`src/rtl/divider_pkg.sv`:
```
// ============================================================================
// divider_pkg : shared types and constants for the sequential divider
// Revision    : 1.0
// ============================================================================
`default_nettype none

package divider_pkg;

  localparam int C_DIVIDEND_W = 8;
  localparam int C_DIVISOR_W  = 4;

  localparam logic [7:0] C_DBZ_QUOTIENT = 8'hFF;

  typedef enum logic [1:0] {
    IDLE = 2'd0,
    CALC = 2'd1,
    DONE = 2'd2
  } state_t;

endpackage

`default_nettype wire

```
`src/rtl/div_step.sv`:
```
// ============================================================================
// div_step : one restoring-division iteration (shift, compare, subtract)
// Revision : 1.0
// ============================================================================
`default_nettype none

module div_step
  import divider_pkg::*;
#(
  parameter int DIVISOR_W = C_DIVISOR_W
) (
  input  logic [DIVISOR_W-1:0] i_prem,
  input  logic                 i_bit,
  input  logic [DIVISOR_W-1:0] i_divisor,
  output logic [DIVISOR_W-1:0] o_prem,
  output logic                 o_qbit
);

  logic [DIVISOR_W:0]   w_shift;
  logic [DIVISOR_W-1:0] w_diff;
  logic                 w_ge;

  // The true difference is below the divisor, so the low bits alone are exact.
  always_comb begin
    w_shift = {i_prem, i_bit};
    w_ge    = (w_shift >= {1'b0, i_divisor});
    w_diff  = w_shift[DIVISOR_W-1:0] - i_divisor;
    o_prem  = w_ge ? w_diff : w_shift[DIVISOR_W-1:0];
    o_qbit  = w_ge;
  end

endmodule

`default_nettype wire

```
`src/rtl/divider_8x4_seq.sv`:
```
// ============================================================================
// divider_8x4_seq : unsigned restoring divider, one quotient bit per clock
// Revision        : 1.0
// ============================================================================
`default_nettype none

module divider_8x4_seq
  import divider_pkg::*;
#(
  parameter int DIVIDEND_W = C_DIVIDEND_W,
  parameter int DIVISOR_W  = C_DIVISOR_W
) (
  input  logic                  clk,
  input  logic                  rst_n,
  input  logic                  start,
  input  logic [DIVIDEND_W-1:0] dividend,
  input  logic [DIVISOR_W-1:0]  divisor,
  output logic                  busy,
  output logic                  done,
  output logic [DIVIDEND_W-1:0] quotient,
  output logic [DIVISOR_W-1:0]  remainder,
  output logic                  div_by_zero
);

  localparam int CNT_W = $clog2(DIVIDEND_W);

  state_t                r_state;
  state_t                w_next;
  logic [CNT_W-1:0]      r_cnt;
  logic [DIVIDEND_W-1:0] r_dvd;
  logic [DIVISOR_W-1:0]  r_dvs;
  logic [DIVIDEND_W-1:0] r_quo;
  logic [DIVISOR_W-1:0]  r_prem;
  logic                  r_dbz;
  logic                  r_done;
  logic [DIVIDEND_W-1:0] r_quotient;
  logic [DIVISOR_W-1:0]  r_remainder;
  logic                  r_div_by_zero;
  logic [DIVISOR_W-1:0]  w_prem_next;
  logic                  w_qbit;
  logic                  w_busy;

  div_step #(
    .DIVISOR_W (DIVISOR_W)
  ) u_step (
    .i_prem    (r_prem),
    .i_bit     (r_dvd[r_cnt]),
    .i_divisor (r_dvs),
    .o_prem    (w_prem_next),
    .o_qbit    (w_qbit)
  );

  always_ff @(posedge clk) begin
    if (!rst_n) begin
      r_state <= IDLE;
    end else begin
      r_state <= w_next;
    end
  end

  always_comb begin
    w_next = r_state;
    case (r_state)
      IDLE:    if (start) w_next = (divisor == '0) ? DONE : CALC;
      CALC:    if (r_cnt == '0) w_next = DONE;
      DONE:    w_next = IDLE;
      default: w_next = IDLE;
    endcase
  end

  always_comb begin
    w_busy = (r_state != IDLE);
  end

  // Working registers stay internal; the visible results change only on leaving DONE.
  always_ff @(posedge clk) begin
    if (!rst_n) begin
      r_cnt         <= '0;
      r_dvd         <= '0;
      r_dvs         <= '0;
      r_quo         <= '0;
      r_prem        <= '0;
      r_dbz         <= 1'b0;
      r_done        <= 1'b0;
      r_quotient    <= '0;
      r_remainder   <= '0;
      r_div_by_zero <= 1'b0;
    end else begin
      r_done <= (r_state == DONE);
      case (r_state)
        IDLE: begin
          if (start) begin
            r_dvd <= dividend;
            r_dvs <= divisor;
            r_cnt <= CNT_W'(DIVIDEND_W - 1);
            if (divisor == '0) begin
              r_quo  <= DIVIDEND_W'(C_DBZ_QUOTIENT);
              r_prem <= dividend[DIVISOR_W-1:0];
              r_dbz  <= 1'b1;
            end else begin
              r_quo  <= '0;
              r_prem <= '0;
              r_dbz  <= 1'b0;
            end
          end
        end
        CALC: begin
          r_prem <= w_prem_next;
          r_quo  <= {r_quo[DIVIDEND_W-2:0], w_qbit};
          r_cnt  <= r_cnt - 1'b1;
        end
        DONE: begin
          r_quotient    <= r_quo;
          r_remainder   <= r_prem;
          r_div_by_zero <= r_dbz;
        end
        default: ;
      endcase
    end
  end

  assign busy        = w_busy;
  assign done        = r_done;
  assign quotient    = r_quotient;
  assign remainder   = r_remainder;
  assign div_by_zero = r_div_by_zero;

endmodule

`default_nettype wire

```
`config.mk`:
```
export PLATFORM = asap7
export DESIGN_NAME = divider_8x4_seq
export DESIGN_NICKNAME = d
export VERILOG_FILES = /design/src/rtl/divider_pkg.sv /design/src/rtl/div_step.sv /design/src/rtl/divider_8x4_seq.sv
export SDC_FILE = /design/constraint.sdc
export NUM_CORES = 1
export LEC_CHECK = 0
export ABC_CLOCK_PERIOD_IN_PS = 585
export BUFFER_PORTS_ARGS = -buffer_cell BUFx2_ASAP7_75t_R
export CORE_MARGIN = 2.5
export CORE_UTILIZATION = 63
export CORNER = BC
export DETAILED_ROUTE_END_ITERATION = 16
export GPL_TIMING_DRIVEN = 0
export PLACE_DENSITY = 0.92
export SYNTH_ARGS = -nofsm -noshare
export SYNTH_HDL_FRONTEND = slang
export SYNTH_SLANG_ARGS = --single-unit
```
`constraint.sdc`:
```
# times in ps, capacitances in fF
create_clock -name clk -period 585 [get_ports clk]
set_input_delay 117 -clock clk [delete_from_list [all_inputs] [get_ports clk]]
set_output_delay 117 -clock clk [all_outputs]
set_load 2 [all_outputs]
```
`asap7_excerpts/config.mk`:
```
# From asap7/config.mk (excerpt)
# The design's config.mk overrides what is set with ?=.
export DONT_USE_CELLS          = *x1p*_ASAP7* *xp*_ASAP7*
export DONT_USE_CELLS          += SDF* ICG*
export IO_PLACER_H             ?= M4
export IO_PLACER_V             ?= M5
export MIN_ROUTING_LAYER       ?= M2
export MIN_CLK_ROUTING_LAYER   ?= M4
export MAX_ROUTING_LAYER       ?= M7
```
`asap7_excerpts/tech.lef`:
```
# From asap7/lef/asap7_tech_1x_201209.lef (excerpt)
LAYER M1
  TYPE ROUTING ;
  DIRECTION VERTICAL ;
  PITCH 0.036 ;
  WIDTH 0.018 ;
END M1
LAYER M2
  TYPE ROUTING ;
  DIRECTION HORIZONTAL ;
  WIDTH 0.018 ;
  PITCH 0.045 0.036 ;
END M2
LAYER M3
  TYPE ROUTING ;
  DIRECTION VERTICAL ;
  PITCH 0.036 ;
  WIDTH 0.018 ;
END M3
LAYER M4
  TYPE ROUTING ;
  DIRECTION HORIZONTAL ;
  PITCH 0.048 ;
  WIDTH 0.024 ;
END M4
LAYER M5
  TYPE ROUTING ;
  DIRECTION VERTICAL ;
  PITCH 0.048 ;
  WIDTH 0.024 ;
END M5
LAYER M6
  TYPE ROUTING ;
  DIRECTION HORIZONTAL ;
  PITCH 0.064 ;
  WIDTH 0.032 ;
END M6
LAYER M7
  TYPE ROUTING ;
  DIRECTION VERTICAL ;
  PITCH 0.064 ;
  WIDTH 0.032 ;
  TYPE ROUTING ;
  DIRECTION VERTICAL ;
END M7
# From asap7/lef/asap7sc7p5t_28_R_1x_220121a.lef (excerpt)
SITE asap7sc7p5t
  CLASS CORE ;
  SIZE 0.054 BY 0.270 ;
END asap7sc7p5t
```
`asap7_excerpts/setRC.tcl`:
```
# From asap7/setRC.tcl (excerpt)
# kohm/um and fF/um, for estimates until the routed wires are extracted.
set_layer_rc -layer M2 -resistance 4.62311E-02 -capacitance 1.84542E-01
set_layer_rc -layer M3 -resistance 3.63251E-02 -capacitance 1.53955E-01
set_layer_rc -layer M4 -resistance 2.03083E-02 -capacitance 1.89434E-01
set_layer_rc -layer M5 -resistance 1.93005E-02 -capacitance 1.71593E-01
set_layer_rc -layer M6 -resistance 1.18619E-02 -capacitance 1.76146E-01
set_layer_rc -layer M7 -resistance 1.25311E-02 -capacitance 1.47030E-01
set_wire_rc -signal -resistance 3.23151E-02 -capacitance 1.73323E-01
set_wire_rc -clock -resistance 5.13971E-02 -capacitance 1.44549E-01
```
`asap7_excerpts/cells.lib`:
```
/* An excerpt, not the whole library; the values are those that the flow read. Cells: for some kinds
   of gate, the type with the most total area after synthesis of run 1. It also covers part of the
   worst setup path after synthesis of run 1. Some of that path's arcs have their delay table, with
   only the index points near the path's slews and loads. Where several tables fit an arc's edges,
   the slowest sets its delay; tables that set no delay on this path are left out. All files have
   the units and conditions of the first. Other cells, attributes and tables are omitted. */
/* asap7/lib/NLDM/asap7sc7p5t_AO_RVT_FF_nldm_211120.lib.gz */
library (asap7sc7p5t_AO_RVT_FF_nldm_211120) {
  delay_model : table_lookup;
  capacitive_load_unit (1,ff);
  leakage_power_unit : "1pW";
  time_unit : "1ps";
  voltage_unit : "1V";
  nom_temperature : 0;
  nom_voltage : 0.77;
  operating_conditions (PVT_0P77V_0C) {
    process : 1;
    temperature : 0;
    voltage : 0.77;
  }
  lu_table_template (delay_template_7x7_x1) {
    variable_1 : input_net_transition;
    variable_2 : total_output_net_capacitance;
  }
  cell (AO21x1_ASAP7_75t_R) {
    area : 0.08748;
    leakage_power () {
      value : 82.0151;
    }
    pin (Y) {
      direction : output;
      function : "(A1 * A2) + (B)";
      timing () {
        related_pin : "A2";
        timing_sense : positive_unate;
        timing_type : combinational;
        cell_rise (delay_template_7x7_x1) {
          index_1 ("10, 20");
          index_2 ("0.72, 1.44");
          values ( \
            "13.773, 16.0403", \
            "15.9433, 18.2661" \
          );
        }
      }
    }
    pin (A1) {
      direction : input;
      capacitance : 0.620008;
      rise_capacitance : 0.620008;
      fall_capacitance : 0.611597;
    }
    pin (A2) {
      direction : input;
      capacitance : 0.634173;
      rise_capacitance : 0.634173;
      fall_capacitance : 0.634001;
    }
    pin (B) {
      direction : input;
      capacitance : 0.634463;
      rise_capacitance : 0.626818;
      fall_capacitance : 0.634463;
    }
  }
}
/* asap7/lib/NLDM/asap7sc7p5t_INVBUF_RVT_FF_nldm_220122.lib.gz */
library (asap7sc7p5t_INVBUF_RVT_FF_nldm_211120) {
  lu_table_template (delay_template_7x7_x1) {
    variable_1 : input_net_transition;
    variable_2 : total_output_net_capacitance;
  }
  cell (BUFx2_ASAP7_75t_R) {
    area : 0.0729;
    pin (Y) {
      direction : output;
      function : "A";
      timing () {
        related_pin : "A";
        timing_sense : positive_unate;
        timing_type : combinational;
        cell_rise (delay_template_7x7_x1) {
          index_1 ("5, 10, 20");
          index_2 ("1.44, 2.88, 5.76, 11.52");
          values ( \
            "12.833, 15.1458, 19.2469, 27.0069", \
            "14.375, 16.6819, 20.7855, 28.5441", \
            "17.1077, 19.4002, 23.4934, 31.2509" \
          );
        }
      }
    }
    pin (A) {
      direction : input;
      capacitance : 0.577042;
      rise_capacitance : 0.577042;
      fall_capacitance : 0.576706;
    }
  }
  cell (INVx1_ASAP7_75t_R) {
    area : 0.04374;
    pin (Y) {
      direction : output;
      function : "!A";
      timing () {
        related_pin : "A";
        timing_sense : negative_unate;
        timing_type : combinational;
        cell_rise (delay_template_7x7_x1) {
          index_1 ("5, 10, 20");
          index_2 ("1.44, 2.88, 5.76, 11.52");
          values ( \
            "7.10554, 10.9386, 18.4988, 33.611", \
            "8.77241, 12.5882, 20.1878, 35.2695", \
            "11.5546, 16.0743, 23.6779, 38.7117" \
          );
        }
      }
    }
    pin (A) {
      direction : input;
      capacitance : 0.683716;
      rise_capacitance : 0.683678;
      fall_capacitance : 0.683716;
    }
  }
}
/* asap7/lib/NLDM/asap7sc7p5t_OA_RVT_FF_nldm_211120.lib.gz */
library (asap7sc7p5t_OA_RVT_FF_nldm_211120) {
  lu_table_template (delay_template_7x7_x1) {
    variable_1 : input_net_transition;
    variable_2 : total_output_net_capacitance;
  }
  cell (OA211x2_ASAP7_75t_R) {
    area : 0.11664;
    leakage_power () {
      value : 109.87;
    }
    pin (Y) {
      direction : output;
      function : "(A1 * B * C) + (A2 * B * C)";
    }
    pin (A1) {
      direction : input;
      capacitance : 0.541166;
      rise_capacitance : 0.536639;
      fall_capacitance : 0.541166;
    }
    pin (A2) {
      direction : input;
      capacitance : 0.570419;
      rise_capacitance : 0.570067;
      fall_capacitance : 0.570419;
    }
    pin (B) {
      direction : input;
      capacitance : 0.437017;
      rise_capacitance : 0.437017;
      fall_capacitance : 0.430291;
    }
    pin (C) {
      direction : input;
      capacitance : 0.447261;
      rise_capacitance : 0.447261;
      fall_capacitance : 0.439142;
    }
  }
  cell (OA21x2_ASAP7_75t_R) {
    area : 0.10206;
    pin (Y) {
      direction : output;
      function : "(A1 * B) + (A2 * B)";
      timing () {
        related_pin : "B";
        timing_sense : positive_unate;
        timing_type : combinational;
        when : "(A1 * !A2)";
        cell_rise (delay_template_7x7_x1) {
          index_1 ("5, 10");
          index_2 ("1.44, 2.88");
          values ( \
            "16.2206, 18.7715", \
            "17.1387, 19.688" \
          );
        }
      }
    }
    pin (A1) {
      direction : input;
      capacitance : 0.618357;
      rise_capacitance : 0.61012;
      fall_capacitance : 0.618357;
    }
    pin (A2) {
      direction : input;
      capacitance : 0.64849;
      rise_capacitance : 0.64849;
      fall_capacitance : 0.648421;
    }
    pin (B) {
      direction : input;
      capacitance : 0.636321;
      rise_capacitance : 0.636321;
      fall_capacitance : 0.629252;
    }
  }
}
/* asap7/lib/NLDM/asap7sc7p5t_SIMPLE_RVT_FF_nldm_211120.lib.gz */
library (asap7sc7p5t_SIMPLE_RVT_FF_nldm_250407) {
  lu_table_template (delay_template_7x7) {
    variable_1 : input_net_transition;
    variable_2 : total_output_net_capacitance;
  }
  cell (NAND2x1_ASAP7_75t_R) {
    area : 0.08748;
    cell_leakage_power : 73.0228;
    leakage_power () {
      value : 73.0228;
    }
    pin (Y) {
      direction : output;
      function : "(!A) + (!B)";
    }
    pin (A) {
      direction : input;
      capacitance : 1.07898;
      rise_capacitance : 1.07898;
      fall_capacitance : 1.04531;
    }
    pin (B) {
      direction : input;
      capacitance : 1.08055;
      rise_capacitance : 1.07894;
      fall_capacitance : 1.08055;
    }
  }
  cell (OR4x1_ASAP7_75t_R) {
    area : 0.10206;
    pin (Y) {
      direction : output;
      function : "(A) + (B) + (C) + (D)";
      timing () {
        related_pin : "D";
        timing_sense : positive_unate;
        timing_type : combinational;
        cell_fall (delay_template_7x7) {
          index_1 ("5, 10");
          index_2 ("0.72, 1.44");
          values ( \
            "25.4774, 28.3551", \
            "26.2724, 29.148" \
          );
        }
      }
    }
    pin (A) {
      direction : input;
      capacitance : 0.65693;
      rise_capacitance : 0.65693;
      fall_capacitance : 0.65538;
    }
    pin (B) {
      direction : input;
      capacitance : 0.613645;
      rise_capacitance : 0.602144;
      fall_capacitance : 0.613645;
    }
    pin (C) {
      direction : input;
      capacitance : 0.612334;
      rise_capacitance : 0.599666;
      fall_capacitance : 0.612334;
    }
    pin (D) {
      direction : input;
      capacitance : 0.630443;
      rise_capacitance : 0.61667;
      fall_capacitance : 0.630443;
    }
  }
}
/* asap7/lib/NLDM/asap7sc7p5t_SEQ_RVT_FF_nldm_220123.lib */
library (asap7sc7p5t_SEQ_RVT_FF_nldm_220123) {
  cell (DFFHQNx1_ASAP7_75t_R) {
    area : 0.2916;
    leakage_power () {
      value : 150.698;
    }
    pin (QN) {
      direction : output;
      function : "IQN";
    }
    pin (CLK) {
      direction : input;
      capacitance : 0.52201;
      rise_capacitance : 0.517449;
      fall_capacitance : 0.52201;
    }
    pin (D) {
      direction : input;
      capacitance : 0.62135;
      rise_capacitance : 0.62135;
      fall_capacitance : 0.619256;
    }
    ff (IQN,IQNN) {
      clocked_on : "CLK";
      next_state : "!D";
    }
  }
}
```
; Word level (Yosys, flattened, before mapping)
; Cells that the tools add are included.
[classes]
add_sub_neg = 2
mul = 0
div_mod_pow = 0
n_lt_le_gt_ge = 2
eq_ne = 4
n_shift = 0
mux = 16
bitwise = 0
reduce_logical = 8
[op_table]
columns = op, count
row1 = $mux 8, 2
row2 = $pmux 8 s2, 1
row3 = $mux 4, 3
row4 = $pmux 4 s2, 1
row5 = $mux 2, 3
row6 = $pmux 3 s2, 1
row7 = $reduce_and 2->1, 3
row8 = $ge 5x4->1, 1
row9 = $logic_not 4->1, 1
row10 = $lt 3x4->1 const B, 1
row11 = $ne 2x2->1 const B, 2
row12 = $pmux 2 s2, 1
row13 = $reduce_bool 2->1, 2
row14 = $sub 4x4->4, 1
row15 = $bmux 1 s3, 1
row16 = $logic_not 3->1, 1
row17 = $mux 3, 1
row18 = $sub 3x1->3 const B, 1
row19 = $eq 2x1->1 const B, 1
row20 = $eq 2x2->1 const B, 1
row21 = $logic_not 2->1, 1
row22 = $mux 1, 2
[totals]
reg_bits = 44
latchBits = 0
ram_bits = 0
mem_bits_ro = 0
in_bits = 15
out_inout_bits = 15
wordCells = 43
n_memories = 0

; Depth between registers and ports, before layout
; Gate-level depths: netlist of run 1.
[logic_depth]
word_depth = 5
ltp_mapped = 10
ltp_nobuf = 9

; Cells and area by module
; A second synthesis of run 1 with hierarchy kept.
[unflattened]
cells_unflattened = 253
hier_area_um2 = 32.178
[by_module_without_submodules]
columns = module, instances, cells_each, area_per_inst_um2, seq_area_each_um2
row1 = divider_8x4_seq, 1, 223, 29.204, 12.830
row2 = div_step, 1, 30, 2.974, 0.000

; Least setup slack after synthesis of run 1
; No wires, ideal clock.
[synth_path]
kind = input -> register
start = in divisor[3]
end = reg r_prem[0]
setup_time_ps = 15.0
arrival_ps = 246.5
t_required_ps = 570.0
setup_slack_ps = 323.4
path_stages = 7
path_buffers = 1
cell_sequence = OR4x1 -> INVx1 -> AND2x2 -> BUFx2 -> AO21x1 -> OA211x2 -> OA21x2
[synth_between]
elab_chain_len = 4
[synth_lines]
columns = element, line
row1 = start: declaration, divider_8x4_seq.sv:17  ; input logic [DIVISOR_W-1:0] divisor,
row2 = $logic_not 4->1, divider_8x4_seq.sv:96  ; if (divisor == '0) begin
row3 = $mux 4, divider_8x4_seq.sv:96
row4 = $mux 4, divider_8x4_seq.sv:92  ; if (start) begin
row5 = $pmux 4 s2, divider_8x4_seq.sv:90  ; case (r_state)
row6 = end signal: assignment, divider_8x4_seq.sv:98  ; r_prem <= dividend[DIVISOR_W-1:0];
row7 = end signal: assignment, divider_8x4_seq.sv:108  ; r_prem <= w_prem_next;
row8 = end: declaration, divider_8x4_seq.sv:33  ; logic [DIVISOR_W-1:0] r_prem;
; Every way passes these cells. The select of a mux whose other input is x is not followed.
; A chain may end at the register's enable or synchronous reset.

; Final worst setup path of run 1
[layout_path]
start = reg r_state[0]
end = out busy
[layout_between]
elab_chain_len = 1
[layout_lines]
columns = element, line
row1 = start: declaration, divider_8x4_seq.sv:27  ; state_t r_state;
row2 = start signal: assignment, divider_8x4_seq.sv:57  ; r_state <= w_next;
row3 = $reduce_bool 2->1, divider_8x4_seq.sv:72  ; w_busy = (r_state != IDLE);
row4 = end: declaration, divider_8x4_seq.sv:18  ; output logic busy,
; Every way passes these cells.

; Use of the excerpt's cells after synthesis of run 1
[synth_cell_usage]
columns = lib_cell, count, total_area_um2
row1 = DFFHQNx1, 44, 12.830
row2 = OA211x2, 38, 4.432
row3 = NAND2x1, 36, 3.149
row4 = AO21x1, 35, 3.062
row5 = INVx1, 36, 1.575
row6 = BUFx2, 13, 0.948
row7 = OA21x2, 3, 0.306
row8 = OR4x1, 1, 0.102
row9 = other types (25), 57, 6.721
row10 = total, 263, 33.126

; Cell delays on the worst setup path before layout of run 1
; No wires, ideal clock.
[synth_launch]
kind = input -> register
input_arrival_ps = 117.0
[synth_arcs]
columns = lib_cell, pins, edge_in_out, input_transition_ps, fanout, output_load_fF, cell_delay_ps, t_out_ps
row1 = OR4x1, D->Y, fall->fall, 0.0, 1, 0.68, 24.5, 141.5
row2 = INVx1, A->Y, fall->rise, 9.7, 5, 3.64, 14.5, 156.0
row3 = AND2x2, B->Y, rise->rise, 23.6, 2, 1.21, 18.9, 175.0
row4 = BUFx2, A->Y, rise->rise, 8.3, 10, 5.66, 20.1, 195.1
row5 = AO21x1, A2->Y, rise->rise, 19.7, 2, 1.20, 17.4, 212.5
row6 = OA211x2, A2->Y, rise->rise, 10.8, 1, 0.64, 18.7, 231.2
row7 = OA21x2, B->Y, rise->rise, 7.8, 1, 0.62, 15.3, 246.5
[synth_path_end]
arrival_ps = 246.5
t_required_ps = 570.0
setup_slack_ps = 323.5

==> results of run 1 <==
==> logic make-up (layout without fill, tap and decap cells) <==
| logic type | after synthesis | in the layout | synth area share |
|---|---|---|---|
| AO/OA/AOI/OAI | 88 | 88 | 0.298 |
| adder cells (fa/ha/maj) | 1 | 1 | 0.00616 |
| XOR/XNOR | 2 | 2 | 0.00968 |
| buffers and inverters | 57 | 94 | 0.103 |
| AND/OR/NAND/NOR | 71 | 71 | 0.195 |
| flip-flops | 44 | 44 | 0.387 |
==> cells in the mapped netlist (all sizes together) <==
library cell  number
OR4                1
AO21              35
AO221              1
OR3                4
INV               37
AOI22              1
AOI21              1
AND3               7
NOR2               2
FA                 1
NAND3              1
OR2                6
AND2              12
OA21               3
AO22               1
OAI22              3
AND4               2
OA211             38
OA31               4
OA221              1
BUF               20
XOR2               1
NAND2             36
XNOR2              1
DFFHQN            44
==> path summary, 6_finish.rpt <==
path              start         to  slack (ps)  cells after the start
max          r_state[0]       busy         330                      3
min            r_quo[0]   r_quo[0]          47                      2
max reg2reg    r_cnt[0]  r_prem[2]         344                     10
min reg2reg    r_quo[0]   r_quo[0]          47                      2
==> sequential cells by signal (all words and copies together), names as in the netlist <==
register	flops
quotient	8
r_dvd	8
r_quo	8
r_dvs	4
r_prem	4
remainder	4
r_cnt	3
r_state	2
div_by_zero	1
done	1
r_dbz	1
==> layout make-up <==
type	instances	area, um2
plain buffers	20	1.78
clock buffers	6	0.481
clock inverters	2	0.175
fillers	262	13.0
inverters	37	1.63
multi-input cells	162	16.9
flip-flops and latches	44	12.8
well taps	52	1.52
repair buffers	29	2.11
==> tightest hold or removal path, delay by kind of cell (launching register included) <==
kind | cells | cell delay [ps]
DFF | 1 | 42
and+or+nand+nor | 2 | 19
==> per-layer routing <==
metal  wire length [um]  track usage
M2                  244        0.107
M3                  307        0.108
M4                   72       0.0261
M5                   14       0.0144
M6                    0            0
M7                    0            0
==> per-stage QoR <==
step,hold WS [ps],instances
6_report,46.8,352
5_1_grt,49.2,352
4_1_cts,47.1,352
3_5_place_dp,45.7,344
3_3_place_gp,45.5,344
2_1_floorplan,44.4,263
==> power by group <==
part	leakage [nW]	switching (mW)	total [mW]	internal, mW
registers	7.14	0.00775	0.135	0.127
clock network	0.435	0.0399	0.0582	0.0183
logic	16.6	0.0441	0.0914	0.0473
total	24.2	0.0918	0.285	0.193
==> impl_metrics.csv, run 1 <==
group,metric,value,unit
clock_network,cts.clk_slew.worst_paths,31,ps
global_routing,grt_first_pass_wirelength,1040,um
place,dpl.hpwl,500,um
place,gp_congestion,0.522,
clock_network,cts_buffers,5,
clock_network,post-cts-setup-buffers,0,
place,dp_slack,299,ps
global_routing,grt_overflow,0,
yosys,synthTopCellsByArea,"DFFHQNx1 (39%), OA211x2 (13%), NAND2x1 (9.5%)",
global_routing,groute.usage.overall,0.0529,
setup_path,slowest_stage,"DFFHQNx1",
detailed_routing,drt_iter0_drc,37,
yosys,ys_seq_area_frac,0.387,
detailed_routing,routed_via_density,6.60,
finish,final_util,0.742,
timing,fin_skew,3.66,ps
yosys,syn_avg_cell_area,0.126,um2
floorplanning,die_area,150,um2
timing,tns,0,ps
run,maxCapViolations,0,
timing,min_period,255,ps
power_and_ir_drop,power_density,7610,nW/um2
clock_network,clock_path_buffers,2,
setup_path,worstSetupStartpointType,"flip-flop",
yosys,synth_warnings,1,
setup_path,cp_cell_sequence,"BUFx3 > NAND2x1 > BUFx2",
setup_path,worstSetupPathType,"flip-flop to output port",
setup_path,worst_ep_arrival_time,139,ps
power_and_ir_drop,total_power,0.285,mW
finish,drive_gt1_frac,0.417,
timing,drv_slew,0,
floorplanning,core,50.4,um2
detailed_routing,route.vias.total,2323,
clock_network,cts_tree,"done",
floorplanning,start_util,0.657,
detailed_routing,ant_nets,0,
floorplanning,ios,30,
floorplanning,rows,26,
yosys,synth_cell_types,33,
finish,layout_common_cells,"BUFx2 (47), DFFHQNx1 (44), OA211x2 (38)",
detailed_routing,wl_per_cell,1.82,um
yosys,syn_inst,263,
global_routing,grt_max_degree,15,
setup_path,critPathCaptureType,"output port",
setup_path,cp_max_fo,10,
timing,setup_ws,330,ps
timing,max_freq,3910,MHz
place,place_area,36.8,um2
run_status,status,"finished clean",
detailed_routing,drc,0,
timing,relSlewSlack,0.844,
timing,setup_violations,0,
finish,syn2layout_area_growth,12.9,%
yosys,synth-seq-cells,44,
timing,hold_viol,0,
place,port_buffers,29,
finish,layout_commonest_cell,"BUFx2",
setup_path,path_buf_inv,2,
floorplanning,die_h,12.3,um
detailed_routing,routed_wirelength,639,um
timing,rsz0062_at_grt,"no",
timing,finalCritPeriodShare,0.437,
setup_path,path_delay_family,"flip-flops",
finish,nets,315,
global_routing,grt_pass1_vias,2239,
setup_path,slowest_delay,43,ps
power_and_ir_drop,power.leakage,24.2,nW
yosys,syn_area,33.1,um2
setup_path,critPathRequiredTime,468,ps
finish,n_antenna_cell,0,
clock_network,cts_hold_buf,0,
timing,tightest_slew,49.8,ps
yosys,yosysTopAreaCell,"DFFHQNx1",
clock_network,cts.sinks,44,
yosys,mappedNetlistNets,279,
clock_network,cts.htree.levels,2,
finish,final_cell_area,37.4,um2
clock_network,clockRootBuffer,"BUFx2",
yosys,synth_top_area_share,0.387,
power_and_ir_drop,ir_drop,0.00131,V
floorplanning,fp.dieW,12.3,um
clock_network,cts_resized,0,
clock_network,clk_latency,42,ps
detailed_routing,firstDrtPassIters,3,
min_path,hold_class,"flip-flop to flip-flop",
Note: power is estimated with default switching activity, not from simulation.
==> inputs of run 2 (changes only) <==
Settings changed: ABC_AREA set to 1, ABC_CLOCK_PERIOD_IN_PS 585 to 265, CORE_UTILIZATION 63 to 58, PLACE_DENSITY 0.92 to 0.86.
Clock period 585 ps to 265 ps, I/O delays scaled along.
==> run 2 against run 1 <==
Against the previous run: design area decreased by 0.66%; critical endpoint is now r_prem[1]; clock skew decreased by 0.40 ps; clock-buffer cell count increased by 1; wire length decreased by 11%; register-to-register slack got worse by 290 ps; via count decreased by 7.6%; critical path type is now flip-flop to flip-flop; sequential share of layout area increased by 0.23 points; clock power increased by 140%; largest cell class unchanged.
==> impl_metrics.csv, run 2 <==
group,metric,value,unit
finish,layout_common_cells,"INVx1 (55), BUFx2 (45), DFFHQNx1 (44)",
detailed_routing,drc,0,
detailed_routing,wl_per_cell,1.61,um
place,dp.cells,345,
floorplanning,die_area,157,um2
min_path,hold_class,"primary input to flip-flop",
place,gp_congestion,0.527,
floorplanning,start_util,0.603,
yosys,synth_warnings,1,
clock_network,post-cts-setup-buffers,0,
clock_network,clock_path_buffers,2,
clock_network,cts.sinks,44,
floorplanning,die_h,12.5,um
clock_network,cts.clk_slew.worst_paths,28,ps
timing,rsz0062_at_grt,"no",
timing,hold_viol,0,
timing,max_freq,4770,MHz
setup_path,slowest_stage,"DFFHQNx1",
run_status,status,"finished clean",
yosys,syn_area,32.7,um2
yosys,mappedNetlistNets,278,
global_routing,grt_overflow,0,
yosys,yosysTopAreaCell,"DFFHQNx1",
setup_path,worst_ep_arrival_time,242,ps
clock_network,cts_tree,"done",
finish,fillCellCount,296,
finish,layout_commonest_cell,"INVx1",
timing,finalCritPeriodShare,0.792,
yosys,ys_async_sr_fraction,0,
floorplanning,rows,27,
yosys,ys_seq_area_frac,0.392,
place,dpl.hpwl,443,um
clock_network,cts_hold_buf,0,
setup_path,worstSetupStartpointType,"flip-flop",
yosys,synth-seq-cells,44,
yosys,syn_inst,262,
power_and_ir_drop,ir_drop,0.00399,V
yosys,synth_top_area_share,0.392,
global_routing,grt_pass1_vias,2041,
timing,relSlewSlack,0.780,
timing,min_period,210,ps
power_and_ir_drop,power.leakage,21.4,nW
setup_path,slowest_delay,42,ps
detailed_routing,drt_iter0_drc,58,
yosys,synthTopCellsByArea,"DFFHQNx1 (39%), NAND2x1 (10%), OA211x2 (7.8%)",
clock_network,clockRootBuffer,"BUFx2",
setup_path,critPathCaptureType,"flip-flop",
yosys,synth.most_common_cell,"INVx1",
finish,final_cell_area,37.2,um2
clock_network,cts_resized,0,
finish,syn2layout_area_growth,13.5,%
yosys,synth_cell_types,26,
clock_network,cts.htree.levels,2,
run,maxCapViolations,0,
power_and_ir_drop,power_density,17100,nW/um2
place,port_buffers,29,
floorplanning,ios,30,
yosys,syn_avg_cell_area,0.125,um2
timing,fin_skew,3.26,ps
setup_path,critPathRequiredTime,297,ps
yosys,ys_top_cells_by_count,"INVx1 (55), DFFHQNx1 (44), NAND2x1 (38)",
setup_path,cp_max_fo,8,
finish,final_util,0.684,
floorplanning,core,54.3,um2
finish,nets,314,
detailed_routing,routed_via_density,6.08,
detailed_routing,ant_nets,0,
finish,n_antenna_cell,0,
timing,tns,0,ps
detailed_routing,route.vias.total,2146,
floorplanning,fp.dieW,12.5,um
finish,fin_cells,353,
timing,tightest_slew,70.5,ps
global_routing,grt_first_pass_wirelength,927,um
place,place_area,36.4,um2
setup_path,worstSetupPathType,"flip-flop to flip-flop",
timing,drv_slew,0,
yosys,synth_ff_type,"DFFHQNx1",
detailed_routing,firstDrtPassIters,4,
global_routing,grt_max_degree,14,
clock_network,cts_buffers,5,
setup_path,crit_top_cell,"AOI21x1",
finish,drive_gt1_frac,0.311,
timing,setup_violations,0,
global_routing,groute.usage.overall,0.0458,
setup_path,cp_cell_sequence,"BUFx6f > INVx8 > NOR2x1 > OAI21x1 > AOI21x1 > NOR2x2 > AOI21x1 > AOI21x1 > AOI21x1 > OAI21x1 > AOI21x1",
clock_network,clk_latency,40,ps
detailed_routing,routed_wirelength,568,um
## run 2: changes by cell type after synthesis, sizes merged, moves of 12 or more
cell,before,now
AOI21,1,17
INV,37,57
AO21,35,16
NOR2,2,14
OA211,38,22
## run 2: power breakdown
| part | internal (mW) | switching, mW | leakage, nW |
|---|---|---|---|
| clock | 0.0582 | 0.0826 | 0.538 |
| combinational | 0.0844 | 0.108 | 13.7 |
| sequential | 0.282 | 0.0192 | 7.14 |
## run 2: area by class of cell
type                       count  area (um2)  area share
clock inverter                 1      0.0729     0.00196
inverter                      57        2.61      0.0702
buffer                        12        1.08      0.0290
clock buffer                   7       0.671      0.0180
tap                           54        1.57      0.0424
sequential                    44        12.8       0.345
timing repair buffer          29        2.11      0.0569
multi-input combinational    149        16.2       0.436
## run 2: cells by family after synthesis
logic type / count (synthesis) / synth area share
flops: 44 / 0.392
compound gates: 76 / 0.279
xor+xnor: 5 / 0.0245
buf+inv: 69 / 0.113
simple gates: 67 / 0.185
fa+ha+maj: 1 / 0.00624
## run 2: worst paths after layout
kind / start / endpoint / slack, ps / depth (start not counted)
max reg2reg: r_cnt[0] / r_prem[1] / 55 / 11
min reg2reg: r_quo[4] / r_quo[4] / 44 / 1
max: r_cnt[0] / r_prem[1] / 55 / 11
min: dividend[4] / r_dvd[4] / 37 / 3
## run 2: worst max-delay path: cells and delay by family (launching register included)
family | cells | cell delay, ps
AOI/OAI and AO/OA | 7 | 104
buffers and inverters | 2 | 25
DFF | 1 | 42
and+or+nand+nor | 2 | 25
## run 2: metal layers
layer  vias to the layer above  track usage  wire [um]
M1                         906            -          -
M2                        1128        0.106        235
M3                          98       0.0847        256
M4                          14       0.0213         64
M5                           0       0.0109         11
M6                           0            0          0
M7                           -            0          0
## run 2: per-stage QoR
step	setup slack, ps	total power, mW	hold slack [ps]
after floorplan	68.5	0.477	40.7
after global placement	59.2	0.502	42.2
after detailed placement	56.5	0.504	42.3
after CTS	55.9	0.637	36.1
after global routing	44.0	0.653	34.9
final	55.1	0.635	36.7
